This design was run with a modified .lib file in place of the original IHP SG13G2 PDK's. Gate delays, capacitances and power were changed (see the excerpt below), so these are not the results of the original IHP SG13G2. The PDK's .lef, .gds and wire RC files are unchanged.

--- config.mk ---
export PLATFORM = ihp-sg13g2
export DESIGN_NAME = dds_phase_acc_b
export DESIGN_NICKNAME = d
export VERILOG_FILES = /design/src/rtl/dds_phase_acc_b.sv
export SDC_FILE = /design/constraint.sdc
export NUM_CORES = 1
export LEC_CHECK = 0
export BUFFER_PORTS_ARGS = -buffer_cell sg13g2_buf_2
export CAP_MARGIN = 10
export CORE_AREA = 18 18 167 170
export DETAILED_ROUTE_END_ITERATION = 7
export DIE_AREA = 0 0 185 188
export HOLD_SLACK_MARGIN = 0.02
export LIB_FILES = /design/modified/sg13g2_stdcell_typ_1p20V_25C.lib
export MAX_ROUTING_LAYER = Metal4
export PLACE_DENSITY = 0.73
export SLEW_MARGIN = 20
export SYNTH_ARGS = -nofsm -noshare
export SYNTH_HDL_FRONTEND = slang
export SYNTH_SLANG_ARGS = --single-unit
--- constraint.sdc ---
create_clock -name CLK -period 3 [get_ports CLK]
set_clock_uncertainty 0.2 [all_clocks]
set_input_delay 0.15 -clock CLK [delete_from_list [all_inputs] [get_ports CLK]]
set_output_delay 0.15 -clock CLK [all_outputs]
set_load 0.01 [all_outputs]
--- src/rtl/dds_phase_acc_b.sv ---
// B-channel DDS phase accumulator: bus-programmed tuning word, phase offset and
// RUN/CLR control, producing a registered 10-bit ROM address and a wrap pulse.
module dds_phase_acc_b #(
    parameter logic [15:0] ADDR_FREQ_L = 16'h000D,
    parameter logic [15:0] ADDR_FREQ_H = 16'h000E,
    parameter logic [15:0] ADDR_PHASE  = 16'h000F,
    parameter logic [15:0] ADDR_CTRL   = 16'h0010
) (
    input  logic        CLK,
    input  logic        RST_N,
    input  logic        CS,
    input  logic        WR_EN,
    input  logic [15:0] ADDR,
    input  logic [15:0] DATA,
    output logic [9:0]  addr_b,
    output logic        wrap_b,
    output logic        run_b
);

    logic        r_wr_hit_d;
    logic [15:0] r_freq_shadow_l;
    logic [31:0] r_freq_act;
    logic [9:0]  r_phase_off;
    logic        r_run;
    logic [31:0] r_acc;
    logic        r_carry;

    logic        w_wr_hit;
    logic        w_wr_pulse;
    logic        w_clr;
    logic [32:0] w_sum;
    logic        w_carry;
    logic [31:0] w_acc_next;

    // A held strobe is decoded only on its first cycle.
    assign w_wr_hit   = !CS && WR_EN;
    assign w_wr_pulse = w_wr_hit && !r_wr_hit_d;
    assign w_clr      = w_wr_pulse && (ADDR == ADDR_CTRL) && DATA[1];

    assign w_sum   = {1'b0, r_acc} + {1'b0, r_freq_act};
    assign w_carry = r_run && !w_clr && w_sum[32];

    always_comb begin
        w_acc_next = r_acc;
        if (w_clr) begin
            w_acc_next = 32'd0;
        end else if (r_run) begin
            w_acc_next = w_sum[31:0];
        end
    end

    always_ff @(posedge CLK or negedge RST_N) begin
        if (!RST_N) begin
            r_wr_hit_d      <= 1'b0;
            r_freq_shadow_l <= 16'd0;
            r_freq_act      <= 32'd0;
            r_phase_off     <= 10'd0;
            r_run           <= 1'b0;
        end else begin
            r_wr_hit_d <= w_wr_hit;
            if (w_wr_pulse) begin
                case (ADDR)
                    ADDR_FREQ_L: r_freq_shadow_l <= DATA;
                    // Both halves land in one edge, so the accumulator never sees a torn word.
                    ADDR_FREQ_H: r_freq_act      <= {DATA, r_freq_shadow_l};
                    ADDR_PHASE:  r_phase_off     <= DATA[9:0];
                    ADDR_CTRL:   r_run           <= DATA[0];
                    default:     ;
                endcase
            end
        end
    end

    always_ff @(posedge CLK or negedge RST_N) begin
        if (!RST_N) begin
            r_acc   <= 32'd0;
            r_carry <= 1'b0;
            addr_b  <= 10'd0;
            wrap_b  <= 1'b0;
        end else begin
            r_acc   <= w_acc_next;
            r_carry <= w_carry;
            addr_b  <= r_acc[31:22] + r_phase_off;
            // Carry is held one extra edge so the pulse meets the first post-wrap address.
            wrap_b  <= r_carry;
        end
    end

    assign run_b = r_run;

endmodule

--- ihp-sg13g2_excerpts/config.mk ---
# From ihp-sg13g2/config.mk (excerpt)
# The design's config.mk overrides what is set with ?=.
export DONT_USE_CELLS += \
sg13g2_lgcp_1 \
sg13g2_sighold \
sg13g2_slgcp_1 \
sg13g2_dfrbp_2
export MIN_ROUTING_LAYER    ?= Metal2
export MAX_ROUTING_LAYER    ?= Metal5
--- ihp-sg13g2_excerpts/tech.lef ---
# From ihp-sg13g2/lef/sg13g2_tech.lef (excerpt)
LAYER Metal2
  TYPE ROUTING ;
  DIRECTION VERTICAL ;
  PITCH 0.48 ;
  WIDTH 0.20 ;
END Metal2
LAYER Metal3
  TYPE ROUTING ;
  DIRECTION HORIZONTAL ;
  PITCH 0.42 ;
  WIDTH 0.20 ;
END Metal3
LAYER Metal4
  TYPE ROUTING ;
  DIRECTION VERTICAL ;
  PITCH 0.48 ;
  WIDTH 0.20 ;
END Metal4
LAYER Metal5
  TYPE ROUTING ;
  DIRECTION HORIZONTAL ;
  PITCH 0.42 ;
  WIDTH 0.20 ;
END Metal5
# From ihp-sg13g2/lef/sg13g2_stdcell.lef (excerpt)
SITE CoreSite
  CLASS CORE ;
  SIZE 0.48 BY 3.78 ;
END CoreSite
--- ihp-sg13g2_excerpts/setRC.tcl ---
# From ihp-sg13g2/setRC.tcl (excerpt)
# Resistance in kohm and capacitance in pF, per um of wire. Final timing uses extracted values instead.
set_layer_rc -layer Metal2 -resistance 2.53519E-03 -capacitance 1.69121E-04
set_layer_rc -layer Metal3 -resistance 1.54329E-03 -capacitance 1.82832E-04
set_layer_rc -layer Metal4 -resistance 6.31424E-04 -capacitance 1.66454E-04
set_layer_rc -layer Metal5 -resistance 6.84051E-04 -capacitance 8.57431E-05
set_wire_rc -signal -resistance 2.07259E-03 -capacitance 1.73072E-04
set_wire_rc -clock -resistance 2.48603E-03 -capacitance 1.44812E-04
--- ihp-sg13g2_excerpts/modified/cells.lib ---
/* Modified .lib (not the original IHP SG13G2 values) */
/* Excerpt of the modified library that the flow read. It holds, for a selection of cell families,
   the type with the most total area after synthesis of the first run. Some cells of the worst setup
   path after layout of the first run are included. Some of that path's arcs have their delay table,
   with only the index points near the path's slews and loads. Of an arc's conditions, only those
   that set its delay on the path are kept. Further tables are examples, with their first few index
   points only. Everything else is left out. */
/* /design/modified/sg13g2_stdcell_typ_1p20V_25C.lib (modified) */
library (sg13g2_stdcell_typ_1p20V_25C) {
  delay_model : table_lookup;
  capacitive_load_unit (1,pf);
  leakage_power_unit : "1pW";
  time_unit : "1ns";
  voltage_unit : "1V";
  input_threshold_pct_fall : 50;
  input_threshold_pct_rise : 50;
  nom_voltage : 1.2;
  output_threshold_pct_fall : 50;
  output_threshold_pct_rise : 50;
  slew_lower_threshold_pct_fall : 20;
  slew_lower_threshold_pct_rise : 20;
  slew_upper_threshold_pct_fall : 80;
  slew_upper_threshold_pct_rise : 80;
  power_lut_template (POWER_7x7ds1) {
    variable_1 : input_transition_time;
    variable_2 : total_output_net_capacitance;
  }
  lu_table_template (TIMING_DELAY_7x7ds1) {
    variable_1 : input_net_transition;
    variable_2 : total_output_net_capacitance;
  }
  power_lut_template (passive_POWER_7x1ds1) {
    variable_1 : input_transition_time;
  }
  cell (sg13g2_a21oi_1) {
    area : 9.072;
    cell_leakage_power : 297.64;
    pin (Y) {
      direction : "output";
      function : "!((A1*A2)+B1)";
    }
    pin (A1) {
      direction : "input";
      capacitance : 0.00382768;
      rise_capacitance : 0.00379212;
      fall_capacitance : 0.00386324;
    }
    pin (A2) {
      direction : "input";
      capacitance : 0.00387285;
      rise_capacitance : 0.00393169;
      fall_capacitance : 0.00381401;
    }
    pin (B1) {
      direction : "input";
      capacitance : 0.00365543;
      rise_capacitance : 0.00374498;
      fall_capacitance : 0.00356589;
    }
  }
  cell (sg13g2_a221oi_1) {
    area : 14.5152;
    pin (Y) {
      direction : "output";
      function : "!((A1*A2)+(B1*B2)+C1)";
      timing () {
        related_pin : "B1";
        timing_sense : negative_unate;
        timing_type : combinational;
        when : "(A1 * !A2 * B2 * !C1)";
        cell_rise (TIMING_DELAY_7x7ds1) {
          index_1 ("0.0186, 0.0966, 0.174");
          index_2 ("0.001, 0.0234, 0.039");
          values ( \
            "0.107842, 0.334742, 0.490179", \
            "0.137979, 0.368323, 0.524435", \
            "0.159992, 0.397666, 0.55417" \
          );
        }
      }
    }
    pin (A1) {
      direction : "input";
      capacitance : 0.00376752;
      rise_capacitance : 0.00373539;
      fall_capacitance : 0.00379965;
    }
    pin (A2) {
      direction : "input";
      capacitance : 0.00381314;
      rise_capacitance : 0.00387447;
      fall_capacitance : 0.00375182;
    }
    pin (B1) {
      direction : "input";
      capacitance : 0.00371415;
      rise_capacitance : 0.00370359;
      fall_capacitance : 0.00372472;
    }
    pin (B2) {
      direction : "input";
      capacitance : 0.00383615;
      rise_capacitance : 0.00391827;
      fall_capacitance : 0.00375404;
    }
    pin (C1) {
      direction : "input";
      capacitance : 0.00362699;
      rise_capacitance : 0.00372538;
      fall_capacitance : 0.00352861;
    }
  }
  cell (sg13g2_and2_1) {
    area : 9.072;
    cell_leakage_power : 275.22;
    pin (X) {
      direction : "output";
      function : "(A*B)";
      timing () {
        related_pin : "A";
        timing_sense : positive_unate;
        timing_type : combinational;
        cell_rise (TIMING_DELAY_7x7ds1) {
          index_1 ("0.0186, 0.0966, 0.174");
          index_2 ("0.001, 0.0234");
          values ( \
            "0.0716013, 0.145889", \
            "0.106366, 0.181705", \
            "0.12918, 0.205411" \
          );
        }
      }
    }
    pin (A) {
      direction : "input";
      capacitance : 0.00249171;
      rise_capacitance : 0.00249348;
      fall_capacitance : 0.00248993;
    }
    pin (B) {
      direction : "input";
      capacitance : 0.0024854;
      rise_capacitance : 0.00253771;
      fall_capacitance : 0.00243309;
    }
  }
  cell (sg13g2_buf_1) {
    area : 7.2576;
    pin (X) {
      direction : "output";
      function : "A";
      timing () {
        related_pin : "A";
        timing_sense : positive_unate;
        timing_type : combinational;
        cell_fall (TIMING_DELAY_7x7ds1) {
          index_1 ("0.0186, 0.0966, 0.174");
          index_2 ("0.001, 0.0234, 0.039");
          values ( \
            "0.0906411, 0.185573, 0.245571", \
            "0.147028, 0.244474, 0.304586", \
            "0.181324, 0.281158, 0.341458" \
          );
        }
      }
    }
    pin (A) {
      direction : "input";
      capacitance : 0.00226339;
      rise_capacitance : 0.00229273;
      fall_capacitance : 0.00223405;
    }
  }
  cell (sg13g2_buf_8) {
    area : 23.5872;
    cell_leakage_power : 1676.31;
    pin (X) {
      direction : "output";
      function : "A";
    }
    pin (A) {
      direction : "input";
      capacitance : 0.00856578;
      rise_capacitance : 0.00870885;
      fall_capacitance : 0.00842272;
    }
  }
  cell (sg13g2_dfrbpq_1) {
    area : 48.9888;
    cell_leakage_power : 995.506;
    pin (Q) {
      direction : "output";
      function : "IQ";
    }
    pin (CLK) {
      direction : "input";
      capacitance : 0.00376676;
      rise_capacitance : 0.00403832;
      fall_capacitance : 0.00344995;
      internal_power () {
        rise_power (passive_POWER_7x1ds1) {
          index_1 ("0.0186, 0.0966");
          values ( \
            "0.00961072, 0.00927463" \
          );
        }
      }
    }
    pin (D) {
      direction : "input";
      capacitance : 0.00193068;
      rise_capacitance : 0.00191696;
      fall_capacitance : 0.00194442;
    }
    pin (RESET_B) {
      direction : "input";
      capacitance : 0.00691786;
      rise_capacitance : 0.00693136;
      fall_capacitance : 0.0069066;
    }
    ff (IQ,IQN) {
      clear : "RESET_B'";
      clocked_on : "CLK";
      next_state : "D";
    }
  }
  cell (sg13g2_dfrbpq_2) {
    area : 50.8032;
    pin (Q) {
      direction : "output";
      function : "IQ";
      timing () {
        related_pin : "CLK";
        timing_sense : non_unate;
        timing_type : rising_edge;
        cell_fall (TIMING_DELAY_7x7ds1) {
          index_1 ("0.0186, 0.0966");
          index_2 ("0.001, 0.0468");
          values ( \
            "0.208495, 0.286461", \
            "0.255466, 0.333343" \
          );
        }
      }
    }
    pin (CLK) {
      direction : "input";
      capacitance : 0.00377952;
      rise_capacitance : 0.00405154;
      fall_capacitance : 0.00346217;
    }
    pin (D) {
      direction : "input";
      capacitance : 0.00193566;
      rise_capacitance : 0.00192213;
      fall_capacitance : 0.00194921;
    }
    pin (RESET_B) {
      direction : "input";
      capacitance : 0.00697778;
      rise_capacitance : 0.00699187;
      fall_capacitance : 0.00696604;
    }
    ff (IQ,IQN) {
      clear : "RESET_B'";
      clocked_on : "CLK";
      next_state : "D";
    }
  }
  cell (sg13g2_inv_1) {
    area : 5.4432;
    cell_leakage_power : 115.296;
    pin (Y) {
      direction : "output";
      function : "!(A)";
      timing () {
        related_pin : "A";
        timing_sense : negative_unate;
        timing_type : combinational;
        cell_rise (TIMING_DELAY_7x7ds1) {
          index_1 ("0.0186, 0.0966");
          index_2 ("0.001, 0.0234, 0.039");
          values ( \
            "0.0267341, 0.110366, 0.166578", \
            "0.0517834, 0.165593, 0.224045" \
          );
        }
      }
    }
    pin (A) {
      direction : "input";
      capacitance : 0.00312552;
      rise_capacitance : 0.00318193;
      fall_capacitance : 0.00306912;
    }
  }
  cell (sg13g2_mux2_1) {
    area : 18.144;
    cell_leakage_power : 330.094;
    pin (X) {
      direction : "output";
      function : "(!S*A0)+(S*A1)";
      timing () {
        related_pin : "A0";
        timing_sense : positive_unate;
        timing_type : combinational;
        cell_rise (TIMING_DELAY_7x7ds1) {
          index_1 ("0.0186, 0.0966");
          index_2 ("0.001, 0.0234");
          values ( \
            "0.0832059, 0.157582", \
            "0.120608, 0.195335" \
          );
        }
      }
      internal_power () {
        related_pin : "S";
        rise_power (POWER_7x7ds1) {
          index_1 ("0.0186, 0.0966, 0.174");
          index_2 ("0.001, 0.0234, 0.039");
          values ( \
            "0.00953061, 0.00993024, 0.00995911", \
            "0.0094347, 0.00981407, 0.00987539", \
            "0.00940194, 0.00970697, 0.00977165" \
          );
        }
      }
    }
    pin (A0) {
      direction : "input";
      capacitance : 0.00367033;
      rise_capacitance : 0.00372637;
      fall_capacitance : 0.00361427;
    }
    pin (A1) {
      direction : "input";
      capacitance : 0.00380769;
      rise_capacitance : 0.00386351;
      fall_capacitance : 0.00375186;
    }
    pin (S) {
      direction : "input";
      capacitance : 0.00666641;
      rise_capacitance : 0.0067275;
      fall_capacitance : 0.00660532;
    }
  }
  cell (sg13g2_nand2_1) {
    area : 7.2576;
    cell_leakage_power : 221.8;
    pin (Y) {
      direction : "output";
      function : "!(A*B)";
    }
    pin (A) {
      direction : "input";
      capacitance : 0.00277049;
      rise_capacitance : 0.00281053;
      fall_capacitance : 0.00273045;
    }
    pin (B) {
      direction : "input";
      capacitance : 0.002859;
      rise_capacitance : 0.00297219;
      fall_capacitance : 0.00274579;
    }
  }
  cell (sg13g2_nand3_1) {
    area : 9.072;
    pin (Y) {
      direction : "output";
      function : "!(A*B*C)";
      timing () {
        related_pin : "B";
        timing_sense : negative_unate;
        timing_type : combinational;
        cell_fall (TIMING_DELAY_7x7ds1) {
          index_1 ("0.0186, 0.0966");
          index_2 ("0.001, 0.0234");
          values ( \
            "0.0991655, 0.350876", \
            "0.1475, 0.414901" \
          );
        }
      }
    }
    pin (A) {
      direction : "input";
      capacitance : 0.00276458;
      rise_capacitance : 0.00279911;
      fall_capacitance : 0.00273005;
    }
    pin (B) {
      direction : "input";
      capacitance : 0.00288911;
      rise_capacitance : 0.00299031;
      fall_capacitance : 0.00278791;
    }
    pin (C) {
      direction : "input";
      capacitance : 0.00286;
      rise_capacitance : 0.00297624;
      fall_capacitance : 0.00274377;
    }
  }
  cell (sg13g2_nor2_1) {
    area : 7.2576;
    cell_leakage_power : 185.749;
    pin (Y) {
      direction : "output";
      function : "!(A+B)";
      timing () {
        related_pin : "A";
        timing_sense : negative_unate;
        timing_type : combinational;
        cell_rise (TIMING_DELAY_7x7ds1) {
          index_1 ("0.0186, 0.0966, 0.174");
          index_2 ("0.001, 0.0234");
          values ( \
            "0.0729893, 0.300876", \
            "0.114162, 0.35503", \
            "0.136534, 0.402281" \
          );
        }
      }
    }
    pin (A) {
      direction : "input";
      capacitance : 0.00291905;
      rise_capacitance : 0.00289169;
      fall_capacitance : 0.00294641;
    }
    pin (B) {
      direction : "input";
      capacitance : 0.0028023;
      rise_capacitance : 0.00287306;
      fall_capacitance : 0.00273153;
    }
  }
  cell (sg13g2_o21ai_1) {
    area : 9.072;
    cell_leakage_power : 167.165;
    pin (Y) {
      direction : "output";
      function : "!((A1+A2)*B1)";
      timing () {
        related_pin : "A1";
        timing_sense : negative_unate;
        timing_type : combinational;
        cell_fall (TIMING_DELAY_7x7ds1) {
          index_1 ("0.0186, 0.0966, 0.174, 0.3294, 0.6408");
          index_2 ("0.001, 0.0234");
          values ( \
            "0.0519038, 0.15835", \
            "0.0819977, 0.197742", \
            "0.100672, 0.231054", \
            "0.124846, 0.285095", \
            "0.154103, 0.367873" \
          );
        }
      }
    }
    pin (A1) {
      direction : "input";
      capacitance : 0.00424815;
      rise_capacitance : 0.00436487;
      fall_capacitance : 0.00413144;
    }
    pin (A2) {
      direction : "input";
      capacitance : 0.00420916;
      rise_capacitance : 0.0044447;
      fall_capacitance : 0.00397361;
    }
    pin (B1) {
      direction : "input";
      capacitance : 0.00404413;
      rise_capacitance : 0.00415752;
      fall_capacitance : 0.00393075;
    }
  }
  cell (sg13g2_or2_1) {
    area : 9.072;
    cell_leakage_power : 243.577;
    pin (X) {
      direction : "output";
      function : "(A+B)";
    }
    pin (A) {
      direction : "input";
      capacitance : 0.00325875;
      rise_capacitance : 0.00324628;
      fall_capacitance : 0.00327121;
    }
    pin (B) {
      direction : "input";
      capacitance : 0.0030322;
      rise_capacitance : 0.00310063;
      fall_capacitance : 0.00296376;
    }
  }
  cell (sg13g2_or3_2) {
    area : 14.5152;
    pin (X) {
      direction : "output";
      function : "(A+B+C)";
      timing () {
        related_pin : "A";
        timing_sense : positive_unate;
        timing_type : combinational;
        cell_fall (TIMING_DELAY_7x7ds1) {
          index_1 ("0.0186, 0.0966, 0.174");
          index_2 ("0.001, 0.0468");
          values ( \
            "0.265702, 0.409942", \
            "0.309069, 0.454249", \
            "0.341386, 0.487097" \
          );
        }
      }
    }
    pin (A) {
      direction : "input";
      capacitance : 0.00341311;
      rise_capacitance : 0.00342405;
      fall_capacitance : 0.00340215;
    }
    pin (B) {
      direction : "input";
      capacitance : 0.00332843;
      rise_capacitance : 0.00337436;
      fall_capacitance : 0.00328251;
    }
    pin (C) {
      direction : "input";
      capacitance : 0.00316366;
      rise_capacitance : 0.0032934;
      fall_capacitance : 0.00303391;
    }
  }
  cell (sg13g2_xnor2_1) {
    area : 14.5152;
    cell_leakage_power : 490.813;
    pin (Y) {
      direction : "output";
      function : "!(A^B)";
      timing () {
        related_pin : "B";
        timing_sense : non_unate;
        timing_type : combinational;
        cell_rise (TIMING_DELAY_7x7ds1) {
          index_1 ("0.0186, 0.0966, 0.174");
          index_2 ("0.001, 0.0234");
          values ( \
            "0.089566, 0.342399", \
            "0.143334, 0.410824", \
            "0.177055, 0.475944" \
          );
        }
      }
      internal_power () {
        related_pin : "B";
        rise_power (POWER_7x7ds1) {
          index_1 ("0.0186, 0.0966, 0.174");
          index_2 ("0.001, 0.0234, 0.039");
          values ( \
            "0.00707965, 0.00705022, 0.00688961", \
            "0.00677955, 0.00691986, 0.00688576", \
            "0.00678451, 0.00693226, 0.00688332" \
          );
        }
      }
    }
    pin (A) {
      direction : "input";
      capacitance : 0.00668993;
      rise_capacitance : 0.00672943;
      fall_capacitance : 0.00665043;
    }
    pin (B) {
      direction : "input";
      capacitance : 0.00605509;
      rise_capacitance : 0.00608044;
      fall_capacitance : 0.00602974;
    }
  }
}
(results with the modified .lib)
==> Word level (Yosys, flattened, before mapping) <==
Index checks and enable logic that the tools add are counted.
Widths: inputs -> output; s select.
{ "word_totals": {"wordCells": 31, "input_bits": 36, "reg_bits": 104} }
{ "classes": {"n_eq_ne": 4, "reduce_logical": 14, "n_mux": 2, "addsub": 2} }
{ "op_table": {"columns": ["operator", "count"], "rows": [
  ["$mux 32", 2],
  ["$eq 16x4->1 const B", 3],
  ["$add 32x32->33", 1],
  ["$eq 16x5->1 const B", 1],
  ["$add 10x10->10", 1],
  ["$reduce_and 2->1", 4],
  ["$logic_and 1x1->1", 6],
  ["$logic_not 1->1", 3],
  ["$reduce_bool 2->1", 1]
]} }

==> Logic depth before layout (Yosys ltp) <==
Gate-level depths: netlist of the first run.
{ "depth": {"ltp_word": 8, "ltp_mapped": 15} }

==> Worst setup path after synthesis of the first run <==
Ideal clock, no wire load.
{ "synth_timing": {"path_kind": "reg2reg", "startpoint": "register r_freq_act[2]", "endpoint": "register r_acc[30]", "period_less_slack_ns": 3.117, "arrival_time_ns": 2.747, "setup_slack_ns": -0.117, "n_path_buf": 2, "required_time_ns": 2.630, "setup_time_ns": 0.170, "path_stages_with_launch": 15, "path_cell_list": "dfrbpq_1 > buf_8 > nor2_2 > nor4_2 > or3_2 > a221oi_1 > a21o_2 > nand3_1 > nand4_1 > nand3_1 > buf_4 > xnor2_1 > nand2_2 > xnor2_1 > nor2_1"} }
{ "synth_via": {"elab_chain_cells": 3} }
{ "synth_rtl": {"columns": ["item", "line", "rtl"], "rows": [
  ["from (decl)", "22", "logic [31:0] r_freq_act;"],
  ["from (signal assigned)", "65", "ADDR_FREQ_H: r_freq_act <= {DATA, r_freq_shadow_l};"],
  ["$add 32x32->33", "40", "assign w_sum = {1'b0, r_acc} + {1'b0, r_freq_act};"],
  ["$mux 32", "47", "end else if (r_run) begin"],
  ["$mux 32", "45", "if (w_clr) begin"],
  ["to (signal assigned)", "81", "r_acc <= w_acc_next;"],
  ["to (decl)", "25", "logic [31:0] r_acc;"]
]} }
No other way between the ends. The select of a mux whose other input is x is not followed.
A chain may end at the register's enable or synchronous reset.

==> Worst setup path after layout of the first run <==
{ "layout_timing": {"startpoint": "register r_freq_act[3]", "endpoint": "register r_acc[23]"} }
Same word-level chain as after synthesis.

==> The excerpt's cells in the synthesized netlist of the first run <==
{ "synth_cell_usage": {"columns": ["cell_type", "count", "area_um2"], "rows": [
  ["dfrbpq_1", 104, 5094.8],
  ["mux2_1", 45, 816.5],
  ["xnor2_1", 46, 667.7],
  ["nand2_1", 72, 522.5],
  ["o21ai_1", 47, 426.4],
  ["nor2_1", 57, 413.7],
  ["buf_8", 11, 259.5],
  ["a21oi_1", 27, 244.9],
  ["nand3_1", 20, 181.4],
  ["and2_1", 17, 154.2],
  ["buf_1", 18, 130.6],
  ["inv_1", 23, 125.2],
  ["a221oi_1", 8, 116.1],
  ["or2_1", 10, 90.7],
  ["or3_2", 1, 14.5],
  ["other types (22)", 124, 1545.8],
  ["all cells", 630, 10804.7]
]} }

==> Worst setup path after layout of the first run, arc by arc <==
Loads are pin plus wire capacitance. Wire resistance can move a delay away from a plain table lookup.
{ "layout_path_start": {"path_kind": "reg2reg", "launch_clk_at_ns": 0.5569} }
{ "layout_path_arcs": {"columns": ["cell_type", "arc", "edge_in_out", "input_wire_delay_ns", "input_slew_ns", "load_cap_pF", "arc_delay_ns", "t_out_ns"], "rows": [
  ["dfrbpq_2", "CLK -> Q", "rise -> fall", 0.0000, 0.0635, 0.0127, 0.2554, 0.8123],
  ["buf_1", "A -> X", "fall -> fall", 0.0001, 0.0409, 0.0053, 0.1252, 0.9376],
  ["inv_1", "A -> Y", "fall -> rise", 0.0001, 0.0458, 0.0100, 0.0735, 1.0111],
  ["o21ai_1", "A1 -> Y", "rise -> fall", 0.0001, 0.0673, 0.0078, 0.1049, 1.1160],
  ["or3_2", "A -> X", "fall -> fall", 0.0001, 0.0747, 0.0136, 0.3365, 1.4526],
  ["a221oi_1", "B1 -> Y", "fall -> rise", 0.0002, 0.0892, 0.0118, 0.2459, 1.6987],
  ["buf_2", "A -> X", "rise -> rise", 0.0002, 0.2344, 0.0172, 0.2711, 1.9700],
  ["a21o_1", "A1 -> X", "rise -> rise", 0.0001, 0.0898, 0.0071, 0.1502, 2.1203],
  ["nand3_1", "B -> Y", "rise -> fall", 0.0001, 0.0494, 0.0082, 0.2007, 2.3211],
  ["a221oi_1", "B2 -> Y", "fall -> rise", 0.0001, 0.1932, 0.0181, 0.3627, 2.6838],
  ["o21ai_1", "A1 -> Y", "rise -> fall", 0.0003, 0.3258, 0.0153, 0.2257, 2.9098],
  ["a21oi_2", "A1 -> Y", "fall -> rise", 0.0003, 0.1586, 0.0082, 0.1151, 3.0252],
  ["xnor2_1", "B -> Y", "rise -> rise", 0.0001, 0.0848, 0.0089, 0.2285, 3.2537],
  ["nand3_1", "A -> Y", "rise -> fall", 0.0001, 0.2319, 0.0035, 0.2120, 3.4658],
  ["nand2b_1", "B -> Y", "fall -> rise", 0.0000, 0.1646, 0.0033, 0.1393, 3.6051]
]} }
{ "layout_path_end": {"arrival_time_ns": 3.6052, "required_time_ns": 3.1866, "setup_slack_ns": -0.4186} }

(results with the modified .lib)
==> metrics.md, run 1 <==
| Metric | Value |
|---|---|
| Status | `finished, violations left` |
| Failing checks | `max-fanout violations, negative setup slack` |
| Worst rel slew slack | `79.33%` |
| Power Dens Cells | `365.5 mW/mm²` |
| Worst setup margin | `-0.4186 ns` |
| Slew Viols, Final | `0` |
| Synth area leader | `dfrbpq_1` |
| Die Width | `185 µm` |
| Die Area | `0.03478 mm²` |
| Clock slew at reported path FFs | `0.06 ns` |
| Yosys warning count | `1` |
| Critical Path AT | `3.61 ns` |
| Yosys reg bits | `104` |
| Synth Instances | `630` |
| Xor/xnor cell area share of the yosys netlist | `10.88%` |
| Largest family of logic cells by synthesized area | `simple AND/OR/NAND/NOR gates` |
| DRT iter0 DRCs | `361` |
| Antenna violations before repair | `0` |
| Post-Syn Area per Cell | `17.15 µm²` |
| Crit path cell chain | `buf_1, inv_1, o21ai_1, or3_2, a221oi_1, buf_2, a21o_1, nand3_1, a221oi_1, o21ai_1, a21oi_2, xnor2_1, nand3_1, nand2b_1` |
| Worst Path Buf+Inv | `3` |
| Commonest non-fill, non-tap cell in the layout | `buf_1` |
| Metal4 wire len | `1.207 mm` |
| Avg Vias per Cell | `6.067` |
| Hold Violations, Final | `0` |
| Drt total wl | `21.63 mm` |
| Total track usage | `11.62%` |
| Antenna-violating nets left | `0` |
| Num CTS Buffers | `17` |
| Final Net Count | `892` |
| Maximum vdd drop | `3348 µV` |
| Simple-gate portion of the synthesized area | `18.42%` |
| Share of cells above drive strength 1 | `21.11%` |
| CTS tree | `built` |
| # DRC | `0` |
| Post-synthesis compound-gate area fraction | `8.950%` |
| Nature of the critical path startpoint | `flop` |
| Data required time of the critical path | `3.19 ns` |
| Pwr Total | `4.994 mW` |
| Slew at the pin closest to its max-slew limit | `0.5183 ns` |
| Fillers | `1030` |
| Vias | `5230` |
| First drt pass iteration count | `5` |
| Detail Placement HPWL | `15.59 mm` |
| Ant. Diodes | `0` |
| H-Tree Depth | `4` |
| Post-synthesis cell area | `0.01080 mm²` |
| Mux cell area share after synthesis | `7.741%` |
| CTS Sinks | `104` |
| Max-fanout violation count | `1` |
| CP max stage delay | `0.36 ns` |
| Fin Setup TNS | `-5.989 ns` |
| Dpl cells | `784` |
| GP Congestion | `0.7110` |
| Core area | `0.02187 mm²` |
| Initial Util | `49.41%` |
| Die Y | `188 µm` |
| Max cap viols | `0` |
| Final min period | `3.419 ns` |
| Pin count of the biggest net entering global routing | `17` |
| Path type of the worst min-delay path | `reg -> reg` |
| CP endpoint kind | `flop` |
| RSZ-0062 raised after global routing | `true` |
| Critical path type | `reg -> reg` |
| Setup-failing EPs final | `23` |
| Crit path max fanout | `3` |
| First-pass GRT wire length | `34.20 mm` |
| Leakage | `1459 nW` |
| Fmax | `0.2925 GHz` |
| Num rows | `39` |
| CTS Buffer Depth | `2` |
| Top delay family on crit path | `compound AO/OA/AOI/OAI gates` |
| Total grt overflow | `0` |
| Port buffer count | `47` |
| Final period util | `114.0%` |
| Finished Layout Cells | `862` |
| Synth area leaders | `dfrbpq_1 47%, mux2_1 7.6%, xnor2_1 6.2%, nand2_1 4.8%, xor2_1 4.7%` |
| Wire per inst | `25.10 µm` |
| Syn-to-layout area delta | `26.45%` |
| Most common flop cell mapped by yosys | `dfrbpq_1` |
| I/O Pins | `48` |
| DRT Metal2 WL | `11.75 mm` |
| Clock Latency Late Sink | `0.56 ns` |
| Slowest CP cell | `a221oi_1` |
| Sequential fraction of the synthesis area | `47.15%` |
| Most frequent cells in the layout | `157 x buf_1, 79 x dfrbpq_1, 61 x buf_2, 52 x nand2_1, 49 x nor2_1` |
| WL Metal3 | `8.682 mm` |
| Clock Root Buffer | `buf_8` |
| Mapped Nets | `666` |
| Vias in the first global route | `5250` |
| Final Core Density | `62.48%` |
| Synth top area share | `47.15%` |
| Yosys cell types | `37` |
| Tap Cells | `0` |
==> synth_stat cells, types with 3 or more instances <==
| master | instances |
|---|---|
| a21oi_1 | 27 |
| nor4_1 | 5 |
| dfrbpq_1 | 104 |
| a21o_1 | 9 |
| nor4_2 | 3 |
| buf_4 | 10 |
| o21ai_1 | 47 |
| nor2b_1 | 5 |
| nor3_1 | 15 |
| mux2_1 | 45 |
| xnor2_1 | 46 |
| nand3b_1 | 3 |
| xor2_1 | 35 |
| a221oi_1 | 8 |
| nand3_1 | 20 |
| nor2_1 | 57 |
| nand2_1 | 72 |
| inv_1 | 23 |
| or2_1 | 10 |
| buf_2 | 8 |
| buf_8 | 11 |
| nand4_1 | 9 |
| nand2b_1 | 5 |
| and2_1 | 17 |
| and4_1 | 3 |
| buf_1 | 18 |
==> cell families after synthesis <==
kind of cell / Yosys count
buffers and inverters: 71
AND/OR/NAND/NOR: 232
AO/OA/AOI/OAI: 96
multiplexers: 46
XOR/XNOR: 81
flip-flops: 104
==> area by class of cell <==
| class | instances | area (µm²) | share of cell area [%] |
|---|---|---|---|
| clock buffers | 25 | 865.5 | 6.335 |
| flip-flops and latches | 104 | 5140 | 37.62 |
| repair buffers | 254 | 2350 | 17.20 |
| inverters | 24 | 132.5 | 0.9695 |
| multi-input cells | 455 | 5175 | 37.88 |
==> sequential cells by signal, summed over array words and instances, names as in the netlist <==
| register | flops |
|---|---|
| r_carry | 1 |
| wrap_b | 1 |
| r_freq_act | 32 |
| r_wr_hit_d | 1 |
| r_phase_off | 10 |
| run_b | 1 |
| r_freq_shadow_l | 16 |
| addr_b | 10 |
| r_acc | 32 |
==> repair_timing <==
action / in CTS / in global routing
hold endpoints to repair: 49 / 0
pin swaps: 38 / 75
setup buffers: 16 / 22
hold buffers: 24 / 0
setup endpoints to repair: 23 / 42
resized for setup: 40 / 46
==> per-stage QoR <==
step,worst slack (ns),hold WS (ns),instance area [µm²]
after global routing,-0.6681,0.07266,13660
after detailed placement,-0.4085,0.04114,11890
final,-0.4186,0.06074,13660
after global placement,-0.2769,0.03899,11890
after floorplan,-0.1148,0.03333,10800
after CTS,-0.3243,0.06146,13390
==> worst register-to-register path: stages (launching register included) <==
cell	delay, ns
dfrbpq_2	0.26
buf_1	0.13
inv_1	0.07
o21ai_1	0.10
or3_2	0.34
a221oi_1	0.25
buf_2	0.27
a21o_1	0.15
nand3_1	0.20
a221oi_1	0.36
o21ai_1	0.23
a21oi_2	0.12
xnor2_1	0.23
nand3_1	0.21
nand2b_1	0.14
==> per-layer routing <==
layer | up-vias | part of all wire, % | global-route usage (%)
Metal5 | - | 0 | -
Metal4 | 0 | 5.6 | 0.4023
Metal3 | 190 | 40 | 12.09
Metal2 | 2391 | 54 | 22.24
Metal1 | 2649 | - | -
==> worst paths after layout <==
check	from	endpoint	slack, ns	depth (start not counted)
worst max-delay path	r_freq_act[3]	r_acc[23]	-0.42	14
worst min-delay path	r_carry	wrap_b	0.06	0
worst max register to register	r_freq_act[3]	r_acc[23]	-0.42	14
worst min register to register	r_carry	wrap_b	0.06	0
max in group asynchronous	RST_N	r_acc[8]	0.98	4
min in group asynchronous	RST_N	addr_b[9]	0.46	2
==> power breakdown <==
group	internal (mW)	switching (mW)	total [mW]
logic	0.685	0.752	1.44
clock network	0.981	0.469	1.45
registers	1.94	0.164	2.11
total	3.61	1.38	4.99
(Power assumes the default switching activity.)
==> run 2: changes to the inputs <==
--- a/config.mk
+++ b/config.mk
@@ -13,7 +13,7 @@
 export HOLD_SLACK_MARGIN = 0.02
 export LIB_FILES = /design/modified/sg13g2_stdcell_typ_1p20V_25C.lib
 export MAX_ROUTING_LAYER = Metal4
-export PLACE_DENSITY = 0.73
+export PLACE_DENSITY = 0.72
 export SLEW_MARGIN = 20
 export SYNTH_ARGS = -nofsm -noshare
 export SYNTH_HDL_FRONTEND = slang
(results with the modified .lib)
==> metrics.md, run 2 (synthesis gave the netlist of run 1 again) <==
| Metric | Value |
|---|---|
| P_sw | `1.357 mW` |
| Final min period | `3.457 ns` |
| # DRC | `0` |
| GP Congestion | `0.7202` |
| Crit path max fanout | `2` |
| Vias | `5221` |
| Antenna violations before repair | `0` |
| RSZ-0062 raised after global routing | `true` |
| H-Tree Depth | `4` |
| Final Net Count | `897` |
| Slew Viols, Final | `0` |
| Antenna-violating nets left | `0` |
| Clock network power share | `29.2%` |
| Ant. Diodes | `0` |
| Clock Latency Late Sink | `0.57 ns` |
| Hold Violations, Final | `0` |
| Leakage | `1449 nW` |
| Initial Util | `49.41%` |
| Num CTS Buffers | `17` |
| Dpl ws | `-0.3615 ns` |
| Status | `finished, violations left` |
| Fmax | `0.2893 GHz` |
| Final Core Density | `62.05%` |
| DRT iter0 DRCs | `377` |
| Combinational share of power | `28.4%` |
| Placed cell area | `0.01185 mm²` |
| Largest regs | `r_acc x32, r_freq_act x32, r_freq_shadow_l x16` |
| CTS Sinks | `104` |
| First drt pass iteration count | `5` |
| Failing checks | `max-fanout violations, negative setup slack` |
| Pint | `3.579 mW` |
| R2r startpoint | `r_acc[6]` |
| CP endpoint kind | `flop` |
| Worst rel slew slack | `79.78%` |
| Sw Share | `27.48%` |
| Detail Placement HPWL | `15.76 mm` |
| Maximum vdd drop | `6990 µV` |
| Critical path type | `reg -> reg` |
| Design Area, Final | `0.01357 mm²` |
| Worst setup margin | `-0.4566 ns` |
| Die Area | `0.03478 mm²` |
| Wire per inst | `24.59 µm` |
| Max-fanout violation count | `1` |
| CTS Buffer Depth | `2` |
| Clock slew at reported path FFs | `0.06 ns` |
| Worst Setup SP | `r_acc[6]` |
| I/O Pins | `48` |
| Die Width | `185 µm` |
| Vias in the first global route | `5136` |
| CTS tree | `built` |
| Syn-to-layout area delta | `25.58%` |
| Share of power burned in registers | `42.5%` |
| Total track usage | `11.43%` |
| Max cap viols | `0` |
| Slew at the pin closest to its max-slew limit | `0.5071 ns` |
| Num rows | `39` |
| Pwr Total | `4.938 mW` |
| Power Dens Cells | `363.9 mW/mm²` |
| Clock Root Buffer | `buf_8` |
| Worst Setup EP | `r_acc[23]` |
| Path type of the worst min-delay path | `reg -> reg` |
| Most frequent cells in the layout | `163 x buf_1, 85 x dfrbpq_1, 66 x buf_2, 54 x nand2_1, 50 x nor2_1` |
| Die Y | `188 µm` |
| Final period util | `115.2%` |
| Fin Setup TNS | `-6.071 ns` |
| Commonest non-fill, non-tap cell in the layout | `buf_1` |
| Critical Path AT | `3.66 ns` |
| Pin count of the biggest net entering global routing | `17` |
| Tap Cells | `0` |
| Drt total wl | `21.32 mm` |
| Nature of the critical path startpoint | `flop` |
| Data required time of the critical path | `3.21 ns` |
| R2R cell count | `13` |
| Total grt overflow | `0` |
| Setup-failing EPs final | `25` |
| Core area | `0.02187 mm²` |
| Avg Vias per Cell | `6.022` |
| Port buffer count | `47` |
| First-pass GRT wire length | `33.76 mm` |
| Share of cells above drive strength 1 | `19.49%` |
| Reg-to-reg endpoint | `r_acc[23]` |
| R2R setup slack | `-0.46 ns` |
## run 2: repair_timing
item                       4_1_cts  5_1_grt
setup endpoints to repair       26       60
setup buffers                   17       14
pin swaps                       49       49
hold endpoints to repair        47        0
gates resized for setup         41       31
hold buffers                    26        0
## run 2: how the worst min path moves through the flow
stage | startpoint | endpoint | cells past startpoint
after floorplan | r_carry | wrap_b | 0
after global placement | r_carry | wrap_b | 0
after detailed placement | r_carry | wrap_b | 0
after CTS | r_carry | wrap_b | 0
after global routing | r_carry | wrap_b | 0
final | r_carry | wrap_b | 0
## run 2: area by class of cell
cell class	count	area (µm²)
fill	1051	8297
multi-input combinational	455	5157
sequential	104	5129
timing repair buffer	259	2283
clock buffer	25	865.5
inverter	24	134.3
## run 2: routing by layer
| layer | GRT usage (%) | vias to the layer above | wire (µm) |
|---|---|---|---|
| Metal3 | 11.76 | 168 | 8584 |
| Metal5 | - | - | 0 |
| Metal1 | - | 2660 | - |
| Metal4 | 0.2263 | 0 | 867 |
| Metal2 | 22.24 | 2393 | 11870 |
## run 2: stage by stage
step / instances / hold slack [ns]
after global placement: 794 / 0.03643
after global routing: 867 / 0.06817
after floorplan: 630 / 0.03333
final: 867 / 0.05657
after detailed placement: 794 / 0.03677
after CTS: 861 / 0.05899
## run 2: worst max-delay path, cell delays in order (launching register included)
cell      delay [ns]
dfrbpq_2        0.25
nand2_2         0.07
nand3_1         0.23
or3_2           0.38
a221oi_1        0.26
buf_2           0.26
a21o_1          0.15
nand3_1         0.20
a221oi_1        0.35
o21ai_1         0.21
a21oi_2         0.11
xnor2_1         0.26
nand3_1         0.24
nand2b_1        0.14
## run 2: power by group through the flow
stage                     Combinational (mW)  Clock (mW)  Sequential (mW)
after floorplan                        0.942           0             2.06
after global placement                  1.18           0             2.10
after detailed placement                1.23           0             2.11
after CTS                               1.34        1.46             2.09
after global routing                    1.55        1.52             2.12
final                                   1.40        1.44             2.10
==> run 3: changes to the inputs <==
--- a/config.mk
+++ b/config.mk
@@ -7,9 +7,9 @@
 export LEC_CHECK = 0
 export BUFFER_PORTS_ARGS = -buffer_cell sg13g2_buf_2
 export CAP_MARGIN = 10
-export CORE_AREA = 18 18 167 170
+export CORE_AREA = 30 30 179 182
 export DETAILED_ROUTE_END_ITERATION = 7
-export DIE_AREA = 0 0 185 188
+export DIE_AREA = 0 0 209 212
 export HOLD_SLACK_MARGIN = 0.02
 export LIB_FILES = /design/modified/sg13g2_stdcell_typ_1p20V_25C.lib
 export MAX_ROUTING_LAYER = Metal4
(results with the modified .lib)
==> metrics.md, run 3 (synthesis gave the netlist of run 1 again) <==
| Metric | Value |
|---|---|
| Most frequent cells in the layout | `153 x buf_1, 84 x dfrbpq_1, 67 x buf_2, 55 x nand2_1, 48 x nor2_1` |
| WHS Endpoint | `wrap_b` |
| CTS tree | `built` |
| Max cap viols | `0` |
| Share of power burned in registers | `42.1%` |
| Largest regs | `r_acc x32, r_freq_act x32, r_freq_shadow_l x16` |
| Wire per inst | `25.27 µm` |
| R2R setup slack | `-0.43 ns` |
| First drt pass iteration count | `4` |
| WL Metal3 | `8.946 mm` |
| Hold Violations, Final | `0` |
| GP Congestion | `0.6763` |
| Clock Root Buffer | `buf_8` |
| Num CTS Buffers | `17` |
| Leakage | `1538 nW` |
| Fillers | `1062` |
| Core area | `0.02243 mm²` |
| Placed cell area | `0.01192 mm²` |
| CTS Sinks | `104` |
| CTS Buffer Depth | `2` |
| Pint | `3.605 mW` |
| Die Area | `0.04431 mm²` |
| Tap Cells | `0` |
| Sw Share | `27.57%` |
| Fmax | `0.2912 GHz` |
| Failing checks | `max-fanout violations, negative setup slack` |
| Slew at the pin closest to its max-slew limit | `0.5219 ns` |
| Worst Hold Depth | `0` |
| Clock network power share | `29.0%` |
| R2r startpoint | `r_acc[20]` |
| Dpl cells | `785` |
| Syn-to-layout area delta | `26.46%` |
| Clock slew at reported path FFs | `0.06 ns` |
| Critical path type | `reg -> reg` |
| CP endpoint kind | `flop` |
| Combinational share of power | `29.0%` |
| Die Width | `209 µm` |
| Num rows | `40` |
| Metal4 wire len | `874 µm` |
| Total track usage | `9.071%` |
| Data required time of the critical path | `3.19 ns` |
| Die Y | `212 µm` |
| Nature of the critical path startpoint | `flop` |
| Setup-failing EPs final | `23` |
| P_sw | `1.372 mW` |
| Reg-to-reg endpoint | `r_carry` |
| Port buffer count | `47` |
| Crit path max fanout | `4` |
| RSZ-0062 raised after global routing | `true` |
| Worst rel slew slack | `79.19%` |
| Ant. Diodes | `0` |
| Hold_sp | `r_carry` |
| Pin count of the biggest net entering global routing | `17` |
| DRT iter0 DRCs | `305` |
| DRT Metal2 WL | `11.96 mm` |
| Antenna-violating nets left | `0` |
| Clock Latency Late Sink | `0.57 ns` |
| Share of cells above drive strength 1 | `21.23%` |
| Drt total wl | `21.78 mm` |
| # DRC | `0` |
| Antenna violations before repair | `0` |
| Commonest non-fill, non-tap cell in the layout | `buf_1` |
| Critical Path AT | `3.62 ns` |
| Path type of the worst min-delay path | `reg -> reg` |
| Final Core Density | `60.93%` |
| Final min period | `3.434 ns` |
| Vias | `5202` |
| Worst setup margin | `-0.4337 ns` |
| Max-fanout violation count | `1` |
| Slew Viols, Final | `0` |
| H-Tree Depth | `4` |
| Fin Setup TNS | `-5.196 ns` |
| Initial Util | `48.18%` |
| Vias in the first global route | `5287` |
| I/O Pins | `48` |
| Avg Vias per Cell | `6.035` |
| Final period util | `114.5%` |
| Maximum vdd drop | `5844 µV` |
| Finished Layout Cells | `862` |
| Reg area | `0.005131 mm²` |
| Multi-input logic area | `0.005191 mm²` |
| Power Dens Cells | `364.3 mW/mm²` |
| Design Area, Final | `0.01366 mm²` |
| Detail Placement HPWL | `16.37 mm` |
| First-pass GRT wire length | `34.50 mm` |
| Total grt overflow | `0` |
| Status | `finished, violations left` |
| Final Net Count | `892` |
| R2R cell count | `12` |
## run 3: cell type report
cell class | instances | share of cell area, %
Clock buffer | 25 | 6.334
Inverter | 24 | 0.9693
Timing Repair Buffer | 254 | 17.16
Multi-Input combinational cell | 455 | 37.99
Sequential cell | 104 | 37.55
## run 3: what timing repair did
| item | 4_1_cts | 5_1_grt |
|---|---|---|
| endpoints found under the setup margin | 25 | 35 |
| setup buffers | 24 | 12 |
| endpoints found under the hold margin | 47 | 0 |
| resized for setup | 61 | 18 |
| hold buffers | 23 | 0 |
| pin swaps | 56 | 53 |
## run 3: layer usage
metal | track usage (%) | up-vias | share of wire (%)
Metal1 | - | 2658 | -
Metal4 | 0.3262 | 0 | 4.0
Metal2 | 17.08 | 2384 | 55
Metal3 | 9.638 | 160 | 41
Metal5 | - | - | 0
## run 3: how the worst max path moves through the flow
stage	from	to	depth (start not counted)
after CTS	r_freq_act[18]	r_acc[29]	12
final	r_acc[20]	r_carry	12
after global routing	r_acc[8]	r_acc[29]	12
after global placement	r_freq_act[16]	r_acc[29]	11
after floorplan	r_freq_act[2]	r_acc[30]	14
after detailed placement	r_acc[7]	r_acc[29]	12
## run 3: metrics by stage
stage | hold slack (ns) | setup slack [ns] | total power [mW]
after global routing | 0.07177 | -0.6355 | 5.195
after floorplan | 0.03333 | -0.1148 | 3.006
after CTS | 0.06525 | -0.4149 | 4.943
final | 0.06250 | -0.4337 | 4.978
after global placement | 0.03825 | -0.3552 | 3.282
after detailed placement | 0.04324 | -0.4658 | 3.353
## run 3: critical path: stages, from the launching register on
cell      delay, ns
dfrbpq_1       0.30
xnor2_1        0.24
nor4_2         0.18
buf_1          0.18
a221oi_1       0.30
nand3_1        0.40
nand4_1        0.20
nand3_1        0.33
buf_2          0.29
o21ai_1        0.15
nand3_1        0.24
a21oi_1        0.14
nor3_1         0.09
## run 3: power groups by stage
stage | registers, mW | clock network (mW) | logic [mW]
4_1_cts | 2.09 | 1.45 | 1.40
3_3_place_gp | 2.09 | 0 | 1.19
3_5_place_dp | 2.10 | 0 | 1.25
2_1_floorplan | 2.06 | 0 | 0.942
6_report | 2.09 | 1.44 | 1.44
5_1_grt | 2.12 | 1.51 | 1.57
